**config.mk**
```make
export PLATFORM = asap7
export DESIGN_NAME = uart_tx_arbiter
export DESIGN_NICKNAME = d
export VERILOG_FILES = /design/src/rtl/uart_pkg.sv /design/src/rtl/uart_tx_byte.sv /design/src/rtl/uart_tx_arbiter.sv
export SDC_FILE = /design/constraint.sdc
export NUM_CORES = 1
export LEC_CHECK = 0
export ABC_CLOCK_PERIOD_IN_PS = 386
export BUFFER_PORTS_ARGS = -buffer_cell BUFx2_ASAP7_75t_R
export CORE_ASPECT_RATIO = 1.1
export CORE_MARGIN = 1.5
export CORE_UTILIZATION = 50
export CORNER = TC
export CTS_BUF_LIST = BUFx8_ASAP7_75t_R BUFx16f_ASAP7_75t_R
export CTS_CLUSTER_SIZE = 40
export DETAILED_ROUTE_END_ITERATION = 8
export GPL_TIMING_DRIVEN = 0
export PLACE_DENSITY = 0.74
export SYNTH_ARGS = -nofsm -noshare
export SYNTH_HDL_FRONTEND = slang
export SYNTH_SLANG_ARGS = --single-unit
```
**constraint.sdc**
```tcl
# times in ps, capacitances in fF
create_clock -name clk -period 386 [get_ports clk]
set_input_delay 38.6 -clock clk [delete_from_list [all_inputs] [get_ports clk]]
set_output_delay 38.6 -clock clk [all_outputs]
set_load 0.5 [all_outputs]
```
**src/rtl/uart_pkg.sv**
```systemverilog
// rtl/uart_pkg.sv - shared UART frame constants and arbiter state encoding
package uart_pkg;

  localparam int UART_FRAME_BITS      = 10;
  localparam int DEFAULT_CLKS_PER_BIT = 217;  // 25 MHz / 115200

  typedef logic [1:0] arb_state_t;

  localparam arb_state_t ST_IDLE    = 2'd0;
  localparam arb_state_t ST_GRANTED = 2'd1;
  localparam arb_state_t ST_TX      = 2'd2;

endpackage

```
**src/rtl/uart_tx_byte.sv**
```systemverilog
// rtl/uart_tx_byte.sv - 8N1 serializer; load starts the frame on the same edge
module uart_tx_byte
  import uart_pkg::*;
#(
  parameter int CLKS_PER_BIT = DEFAULT_CLKS_PER_BIT
) (
  input  logic       clk,
  input  logic       rst_n,
  input  logic       load,
  input  logic [7:0] data,
  output logic       tx,
  output logic       done
);

  localparam int              CW       = (CLKS_PER_BIT > 1) ? $clog2(CLKS_PER_BIT) : 1;
  localparam logic [CW-1:0]   BIT_END  = CW'(CLKS_PER_BIT - 1);
  localparam logic [3:0]      LAST_IDX = 4'(UART_FRAME_BITS - 1);

  logic [CW-1:0] bit_cnt;
  logic [3:0]    bit_idx;
  logic [7:0]    shreg;
  logic          active;

  assign done = active && (bit_cnt == BIT_END) && (bit_idx == LAST_IDX);

  always_ff @(posedge clk) begin
    if (!rst_n) begin
      tx      <= 1'b1;
      bit_cnt <= '0;
      bit_idx <= '0;
      shreg   <= '0;
      active  <= 1'b0;
    end else if (load) begin
      tx      <= 1'b0;
      shreg   <= data;
      bit_cnt <= '0;
      bit_idx <= '0;
      active  <= 1'b1;
    end else if (active) begin
      if (bit_cnt == BIT_END) begin
        bit_cnt <= '0;
        if (bit_idx == LAST_IDX) begin
          active  <= 1'b0;
          bit_idx <= '0;
          tx      <= 1'b1;
        end else begin
          // after data[7] comes the stop bit; otherwise shift out LSB-first
          bit_idx <= bit_idx + 4'd1;
          tx      <= (bit_idx == LAST_IDX - 4'd1) ? 1'b1 : shreg[0];
          shreg   <= {1'b0, shreg[7:1]};
        end
      end else begin
        bit_cnt <= bit_cnt + CW'(1);
      end
    end
  end

endmodule

```
**src/rtl/uart_tx_arbiter.sv**
```systemverilog
// rtl/uart_tx_arbiter.sv - round-robin, message-granular sharing of one UART TX line
module uart_tx_arbiter
  import uart_pkg::*;
#(
  parameter int   NUM_REQ       = 4,
  parameter int   CLKS_PER_BIT  = DEFAULT_CLKS_PER_BIT,
  parameter int   STALL_TIMEOUT = 4096,
  localparam int  GW            = (NUM_REQ > 1) ? $clog2(NUM_REQ) : 1
) (
  input  logic                 clk,
  input  logic                 rst_n,
  input  logic [NUM_REQ-1:0]   req_valid,
  input  logic [8*NUM_REQ-1:0] req_data,
  input  logic [NUM_REQ-1:0]   req_last,
  output logic [NUM_REQ-1:0]   req_ready,
  output logic                 uart_out,
  output logic                 busy,
  output logic [GW-1:0]        grant_id
);

  localparam int            SW        = (STALL_TIMEOUT > 1) ? $clog2(STALL_TIMEOUT) : 1;
  localparam logic [SW-1:0] STALL_END = SW'(STALL_TIMEOUT - 1);

  arb_state_t    state;
  logic [GW-1:0] last_grant;
  logic [GW-1:0] next_grant;
  logic [GW-1:0] scan_idx;
  logic          found;
  logic [SW-1:0] stall_cnt;
  logic          last_q;
  logic [7:0]    grant_data;
  logic          accept;
  logic          tx_done;

  // Scan upward from the requester after the previous grantee, wrapping.
  always_comb begin
    next_grant = last_grant;
    scan_idx   = last_grant;
    found      = 1'b0;
    for (int i = 0; i < NUM_REQ; i++) begin
      scan_idx = (scan_idx == GW'(NUM_REQ - 1)) ? '0 : scan_idx + GW'(1);
      if (!found && req_valid[scan_idx]) begin
        found      = 1'b1;
        next_grant = scan_idx;
      end
    end
  end

  always_comb begin
    grant_data = '0;
    for (int i = 0; i < NUM_REQ; i++) begin
      if (grant_id == GW'(i)) grant_data = req_data[8*i +: 8];
    end
  end

  assign accept    = (state == ST_GRANTED) && req_valid[grant_id];
  assign req_ready = (state == ST_GRANTED) ? (NUM_REQ'(1) << grant_id) : '0;
  assign busy      = (state != ST_IDLE);

  always_ff @(posedge clk) begin
    if (!rst_n) begin
      state      <= ST_IDLE;
      last_grant <= GW'(NUM_REQ - 1);
      grant_id   <= '0;
      stall_cnt  <= '0;
      last_q     <= 1'b0;
    end else begin
      case (state)
        ST_IDLE: begin
          if (|req_valid) begin
            grant_id   <= next_grant;
            last_grant <= next_grant;
            stall_cnt  <= '0;
            state      <= ST_GRANTED;
          end
        end
        ST_GRANTED: begin
          if (accept) begin
            last_q    <= req_last[grant_id];
            stall_cnt <= '0;
            state     <= ST_TX;
          end else if (stall_cnt == STALL_END) begin
            stall_cnt <= '0;
            state     <= ST_IDLE;
          end else begin
            stall_cnt <= stall_cnt + SW'(1);
          end
        end
        ST_TX: begin
          if (tx_done) state <= last_q ? ST_IDLE : ST_GRANTED;
        end
        default: state <= ST_IDLE;
      endcase
    end
  end

  uart_tx_byte #(
    .CLKS_PER_BIT(CLKS_PER_BIT)
  ) u_tx (
    .clk  (clk),
    .rst_n(rst_n),
    .load (accept),
    .data (grant_data),
    .tx   (uart_out),
    .done (tx_done)
  );

endmodule
```
==> results.toml, run 1 <==
[setup_path]
cp_max_fo = 10
crit_slowest_cell = "DFFHQNx1"
path_buf_inv = 1
worstSetupEndpointType = "register"
cp.arrival_ps = 342
path_class = "register to register"
critPathMostFrequentCell = "OR4x1"
crit_path_start_kind = "register"
required_ps = 431
crit_chain = "OR4x1 > OR4x1 > OR3x1 > OA211x2 > BUFx6f > AND2x2"
path_delay_family = "simple AND/OR/NAND/NOR gates"
max_stage_delay_ps = 67

[synth]
synthAdderAreaFrac = 0
synth_area_um2 = 37.73
synthDistinctLibCells = 29
synth_nets = 354
yosys_warnings = 1
synth_top_cell_area_share = 0.3168
synth_compound_area_frac = 0.2330
seq_area_frac_synth = 0.3168
async_flop_share = 0
synth.most_common_cell = "DFFHQNx1"
ys_ff_latch = 41
yosys.area_share.simple = 0.3304
ys_top_cells_by_area = "DFFHQNx1 32%, AND2x2 8.1%, NAND2x1 5.6%"
syn-mean-instance-area_um2 = 0.1209
netlist_instances = 312
synth-main-ff-cell = "DFFHQNx1"
synth_comb_area_leader = "simple AND/OR/NAND/NOR gates"
synthTopCellsByCount = "41 x DFFHQNx1, 35 x AND2x2, 31 x INVx1"
synth_xor_area_frac = 0.05100
synth_top_area_cell = "DFFHQNx1"

[sta]
rsz0062_at_grt = "false"
finalSetupViolCount = 0
hold_ws_ps = 39.14
worst_slew_pin_slew_ps = 79.54
fin_skew_ps = 3.010
report.final.slew_viol_count = 0
period_needed_ps = 296.1
post-route-period-util = 0.7671
relSlewSlack = 0.7514
setup_tns_ps = 0
hold_viol = 0
setup_ws_ps = 89.90
fmax_ghz = 3.377

[place]
hpwl_um = 546.5
post-place-cells = 427
place_congestion = 0.5189
portBuffers = 49
postPlaceCellArea_um2 = 43.23
pre_cts_slack_ps = 93.98

[clock_tree]
cts_resized = 0
clock_latency_ps = 49
cts_sinks = 41
cts_setup_buffers = 0
cts_buffers = 5
cts_root_buf = "BUFx8"
h-tree-depth = 2
cts_buffer_depth = 2
cts_tree = "built"
hold_buffers = 0
clkTransAtPathRegs_ps = 17

[detailed_routing]
via_count = 2848
drc = 0
routed_wl_um = 679
first_pass_iters = 3
wire_per_inst_um = 1.561
drt_iter0_markers = 91
ant_nets = 0
vias_per_cell = 6.547

[global_route]
grt_usage = 0.06271
overflow = 0
grt_max_degree = 14
busiest_layer = "M2"
use_m2 = 0.1265
use_m3 = 0.1242
grt_pass1_vias = 2815
use_m4 = 0.03050
grt_pass1_wl_um = 1162

[cells_and_area]
nNetsFinal = 410
fin_cells = 435
design_area_um2 = 44.31
drive_gt1_frac = 0.4444
diodes = 0
syn_to_final_growth_pct = 17.43
final_util = 0.6019

[pwr]
vdd_ir_drop_max_uv = 2947
p_total_mw = 0.5666
p_per_area_mw_per_mm2 = 12790
leakage_nw = 39.69

[floorplan]
die_w_um = 11.28
io_pins = 50
initial_core_util = 0.5126
rows = 33
dieHeight_um = 12.11
core_um2 = 73.61
dieArea_um2 = 136.6

[worst_hold_path]
hold_class = "input pin to register"

[job]
maxCapViolCount = 0

[run_status]
outcome = "complete, no violations"
==> registers in the layout (all words and copies together) (netlist names) <==
signal and cells:
last_q 1, u_tx.tx 1, state 2, u_tx.active 1
u_tx.bit_cnt 8, last_grant 2, u_tx.bit_idx 4, stall_cnt 12
grant_id 2, u_tx.shreg 8
==> cells in the final DEF (no fill, tap or decap), types with 13 or more instances in the layout <==
master,netlist,final
AND2x2,35,35
AND3x1,22,22
AO21x1,19,19
BUFx2,15,64
DFFHQNx1,41,41
INVx1,31,31
NAND2x1,24,24
OA211x2,18,18
OA21x2,14,14
OR3x1,18,18
OR4x1,13,13
==> final timing paths <==
check,slack [ps],to,start,cells after the start
max,90,stall_cnt[11],stall_cnt[0],6
min,39,u_tx.shreg[4],rst_n,3
max reg2reg,90,stall_cnt[11],stall_cnt[0],6
min reg2reg,58,last_q,last_q,1
==> where the power goes <==
group          internal (mW)  switching (mW)
Combinational          0.152           0.136
Sequential             0.169          0.0193
Clock                 0.0469          0.0434
==> worst register-to-register path, delay by kind of cell, from the launching register on <==
family / cells / stage delay (ps)
AND/OR/NAND/NOR: 4 / 169
flip-flops: 1 / 67
AO/OA/AOI/OAI: 1 / 37
buffers and inverters: 1 / 22
==> cell type report <==
| type | instances | area (um2) |
|---|---|---|
| fill | 434 | 29.31 |
| timing repair buffer | 49 | 3.572 |
| multi-input combinational | 224 | 23.18 |
| tap | 66 | 1.925 |
| sequential | 41 | 11.96 |
| clock inverter | 3 | 0.2041 |
| clock buffer | 5 | 0.8748 |
| buffer | 16 | 1.239 |
| inverter | 31 | 1.356 |
==> layer usage <==
metal  wire [um]  vias to the layer above  share of wire
M7             0                        -              0
M6             0                        0              0
M5            30                        0          0.044
M4            64                       27          0.094
M3           330                      108           0.49
M2           252                     1513           0.37
M1             -                     1200              -
==> cells by family after synthesis <==
family | Yosys count
buf+inv | 47
xor+xnor | 12
flops | 41
simple gates | 135
compound gates | 77
No activity file was read; power rests on OpenSTA's default activity.
==> run 2: changes to the inputs <==
- ABC_AREA: unset -> 1
- ABC_CLOCK_PERIOD_IN_PS: 386 -> 306
- PLACE_DENSITY: 0.74 -> 0.73
- clock period: 386 -> 306 ps (I/O delays scaled with it)
==> run 2 against run 1 <==
Against the previous run:
- first-iteration DRC count is 37% lower
- sequential power rose by 23%
- sequential share of layout area fell by 0.58 points
- die area grew 1.4%
- via count fell by 3.5%
- worst setup slack worse by 81 ps
- synthesized cell count grew 1.6%
- routed wire length increased by 3.1%
- final cell count grew 1.1%
- critical path type is now register to output pin
- critical endpoint is now req_ready[1]
- largest cell class unchanged
- highest routed layer unchanged
==> results.toml, run 2 <==
[job]
maxCapViolCount = 0

[cells_and_area]
diodes = 0
syn_to_final_growth_pct = 17.74
fill_cells = 410
regMostFlops = "stall_cnt"
final_cell_mix = "51 x BUFx2, 43 x NOR2x1, 41 x DFFHQNx1"
reg_top3 = "stall_cnt x12, u_tx.bit_cnt x8, u_tx.shreg x8"
drive_gt1_frac = 0.2888
design_area_um2 = 45.29
final_util = 0.6112
largest_reg_flops = 12
nNetsFinal = 415
final_common_cell = "BUFx2"

[setup_path]
worstSetupEndpointType = "output pin"
required_ps = 275
crit_start = "grant_id[1]"
cp_max_fo = 10
path_class = "register to output pin"
worstReg2RegStart = "grant_id[0]"
crit_path_start_kind = "register"
cp.arrival_ps = 266

[sta]
fmax_ghz = 3.366
hold_viol = 0
rsz0062_at_grt = "false"
setup_tns_ps = 0
relSlewSlack = 0.6815
finalSetupViolCount = 0
post-route-period-util = 0.9708
worst_slew_pin_slew_ps = 101.9
period_needed_ps = 297.1
fin_skew_ps = 2.725
setup_ws_ps = 8.939
report.final.slew_viol_count = 0

[floorplan]
initial_core_util = 0.5191
die_w_um = 11.36
dieArea_um2 = 138.6
io_pins = 50
dieHeight_um = 12.20
rows = 33
core_um2 = 74.10

[synth]
syn-mean-instance-area_um2 = 0.1213
synthTopCellsByCount = "43 x NOR2x1, 41 x DFFHQNx1, 40 x NAND2x1"
seq_area_frac_synth = 0.3108
synth_area_um2 = 38.46
ys_ff_latch = 41
synth_nets = 359
synth_top_cell_area_share = 0.3108
async_flop_share = 0
netlist_instances = 317
yosys_warnings = 1
synth-main-ff-cell = "DFFHQNx1"
ys_top_cells_by_area = "DFFHQNx1 31%, NOR2x1 9.8%, NAND2x1 9.1%"
synthDistinctLibCells = 31
synth_top_area_cell = "DFFHQNx1"
synth.most_common_cell = "NOR2x1"

[detailed_routing]
via_count = 2747
drc = 0
drt_iter0_markers = 57
vias_per_cell = 6.243
first_pass_iters = 3
wire_per_inst_um = 1.591
routed_wl_um = 700
ant_nets = 0

[pwr]
switching_share = 0.4216
combPwrFrac = 0.553
p_per_area_mw_per_mm2 = 18130
power.share.clock = 0.166
power.switching_mw = 0.3461
leakage_nw = 37.73
internal-power_mw = 0.4749
p_seq_frac = 0.281
vdd_ir_drop_max_uv = 4528

[place]
hpwl_um = 545.5
portBuffers = 48
place_congestion = 0.5266
pre_cts_slack_ps = 4.009
postPlaceCellArea_um2 = 43.89

[worst_hold_path]
hold_class = "input pin to register"
min_from = "rst_n"

[clock_tree]
hold_buffers = 0
cts_tree = "built"
clkTransAtPathRegs_ps = 17
cts_buffers = 5
cts_sinks = 41
h-tree-depth = 2
cts_resized = 0
cts_root_buf = "BUFx8"
cts_setup_buffers = 0
cts_buffer_depth = 2
clock_latency_ps = 49

[global_route]
grt_pass1_vias = 2722
grt_pass1_wl_um = 1179
overflow = 0
grt_usage = 0.06488
grt_max_degree = 14

[run_status]
outcome = "complete, no violations"
## run 2: final cells by class
cell class / count / area (um2) / area share
Buffer: 10 / 0.9185 / 0.02028
Clock buffer: 6 / 1.196 / 0.02640
Clock inverter: 2 / 0.1166 / 0.002576
Inverter: 38 / 1.779 / 0.03928
Multi-Input combinational cell: 228 / 23.81 / 0.5258
Sequential cell: 41 / 11.96 / 0.2640
Tap cell: 66 / 1.925 / 0.04250
Timing Repair Buffer: 49 / 3.587 / 0.07920
## run 2: worst paths after layout
path	end	slack, ps	depth (start not counted)
worst max-delay path	req_ready[1]	9	6
worst min-delay path	u_tx.tx	6	2
worst max register to register	u_tx.shreg[4]	18	10
worst min register to register	u_tx.shreg[2]	64	2
## run 2: worst max-delay path: stages (launching register included)
cell,delay [ps]
DFFHQNx1,54
BUFx6f,26
INVx1,20
BUFx3,31
NOR2x1,33
AND2x2,31
BUFx2,19
## run 2: through the flow
stage | hold WS, ps | std cells | power, mW
floorplan | 53.44 | 317 | 0.6300
global placement | 58.40 | 431 | 0.6857
detailed placement | 58.54 | 431 | 0.6902
CTS | 5.136 | 439 | 0.8229
global route | 5.265 | 440 | 0.8549
finish | 6.318 | 440 | 0.8211
## run 2: metal layers
metal,track usage,up-vias,wire (um)
M7,0,-,0
M6,0,0,0
M5,0.02241,0,28
M4,0.03787,24,73
M3,0.1240,95,328
M2,0.1341,1465,270
M1,-,1163,-
## run 2: cells by family after synthesis
group                     after synthesis  share of synthesized area
DFF                                    41                     0.3108
xor gates and xnor gates               10                    0.04170
and+or+nand+nor                       126                     0.3086
AOI/OAI and AO/OA                      92                     0.2688
buffers and inverters                  48                    0.07013
## run 2: power by group through the flow
stage,clock [mW],sequential [mW],combinational (mW)
after floorplan,0,0.235,0.395
after global placement,0,0.237,0.449
after detailed placement,0,0.237,0.453
after CTS,0.137,0.231,0.454
after global routing,0.144,0.232,0.479
final,0.136,0.231,0.454
==> run 3: changes to the inputs <==
- CORE_MARGIN: 1.5 -> 1
- CTS_CLUSTER_DIAMETER: unset -> 25
==> run 3 against run 2 <==
Against the previous run:
- core utilization down 0.31 points
- worst hold slack gained 0.69 ps
- highest routed layer unchanged
- largest cell class unchanged
- global-route usage is 0.59 points higher
- via count down 0.66%
- final area down 0.52%
==> results.toml, run 3 (synthesis results as in run 2) <==
[run_status]
outcome = "complete, no violations"

[floorplan]
dieArea_um2 = 116.0
rows = 33
io_pins = 50
dieHeight_um = 11.20
initial_core_util = 0.5191
core_um2 = 74.10
die_w_um = 10.36

[setup_path]
worst-r2r-cell-count = 10
crit_slowest_cell = "DFFHQNx1"
crit_chain = "BUFx3 > NAND2x1 > AOI21x1 > NOR2x1 > NOR2x2 > INVx2 > BUFx3 > NOR2x1 > AO21x1 > AOI21x1"
path_delay_family = "buffers and inverters"
path_class = "register to register"
cp_max_fo = 10
rr_endpoint = "u_tx.shreg[5]"
path_buf_inv = 3
worstSetupEndpointType = "register"
cp.arrival_ps = 321
crit_path_start_kind = "register"
r2r_slack_ps = 21
max_stage_delay_ps = 57
required_ps = 342
worstReg2RegStart = "grant_id[0]"

[cells_and_area]
drive_gt1_frac = 0.2895
fill_cells = 400
largest_reg_flops = 12
final_common_cell = "BUFx2"
syn_to_final_growth_pct = 17.13
final_cell_mix = "51 x BUFx2, 42 x NOR2x1, 41 x DFFHQNx1"
reg_top3 = "stall_cnt x12, u_tx.bit_cnt x8, u_tx.shreg x8"
nNetsFinal = 416
regMostFlops = "stall_cnt"
diodes = 0
design_area_um2 = 45.05

[place]
place_congestion = 0.5420
hpwl_um = 515.5
portBuffers = 48
pre_cts_slack_ps = 8.744
postPlaceCellArea_um2 = 43.89

[sta]
post-route-period-util = 0.9323
period_needed_ps = 285.3
worst_slew_pin_slew_ps = 100.4
fmax_ghz = 3.505
hold_viol = 0
rsz0062_at_grt = "false"
setup_ws_ps = 20.72
fin_skew_ps = 2.362
finalSetupViolCount = 0
report.final.slew_viol_count = 0
relSlewSlack = 0.6862
hold_ws_ps = 7.010
setup_tns_ps = 0

[clock_tree]
clock_latency_ps = 47
cts_tree = "built"
cts_sinks = 41
h-tree-depth = 2
cts_buffer_depth = 2
cts_root_buf = "BUFx8"
clkTransAtPathRegs_ps = 15
cts_buffers = 5

[worst_hold_path]
hold_class = "input pin to register"
hold_depth = 2
min_from = "rst_n"
whs_endpoint = "u_tx.tx"

[global_route]
use_m4 = 0.03648
use_m2 = 0.1480
grt_usage = 0.07078
grt_pass1_wl_um = 1102
grt_max_degree = 12
grt_pass1_vias = 2606
overflow = 0
use_m3 = 0.1401
busiest_layer = "M2"

[pwr]
p_per_area_mw_per_mm2 = 17620
leakage_nw = 37.40
vdd_ir_drop_max_uv = 3531
p_total_mw = 0.7938

[detailed_routing]
drc = 0
wire_per_inst_um = 1.476
m3_length_um = 300
via_count = 2729
m2_length_um = 267
ant_nets = 0
vias_per_cell = 6.216
drt_iter0_markers = 31
first_pass_iters = 4
wl_m4_um = 60
routed_wl_um = 648

[job]
maxCapViolCount = 0
run 3: metrics by stage:
stage                 util  instances
floorplan                -        317
global placement    0.5923        431
detailed placement  0.5923        431
CTS                 0.6049        437
global route        0.6080        439
finish              0.6080        439
run 3: how the worst max path moves through the flow:
stage	from	end	slack [ps]	cells after the start
floorplan	grant_id[0]	u_tx.shreg[7]	32	9
global placement	grant_id[0]	u_tx.shreg[7]	9	9
detailed placement	grant_id[0]	u_tx.shreg[7]	9	9
CTS	grant_id[1]	req_ready[1]	11	6
global route	grant_id[0]	u_tx.shreg[5]	10	10
finish	grant_id[0]	u_tx.shreg[5]	21	10
run 3: cell type report:
type                            count  area [um2]  area share
Multi-Input combinational cell    228       23.87      0.5298
Sequential cell                    41       11.96      0.2654
Timing Repair Buffer               50       3.674     0.08155
Tap cell                           66       1.925     0.04272
Inverter                           38       1.779     0.03948
Buffer                             10      0.9185     0.02039
Clock buffer                        5      0.8748     0.01942
Clock inverter                      1     0.05832    0.001294
run 3: metal layers:
layer	share of wire	vias to the layer above
M1	-	1163
M6	0	0
M3	0.46	109
M2	0.41	1437
M7	0	-
M4	0.093	20
M5	0.031	0
run 3: repair_timing:
item                                   4_1_cts  5_1_grt
hold buffers                                 0        0
setup buffers                                0        2
gates resized for setup                      0        1
setup endpoints to repair                    0        2
endpoints found under the hold margin        0        0
run 3: power by group:
part / leakage [nW] / internal, mW / total [mW] / switching [mW]
clock: 1.24 / 0.0566 / 0.106 / 0.0499
combinational: 27.1 / 0.187 / 0.456 / 0.268
sequential: 9.05 / 0.211 / 0.232 / 0.0206
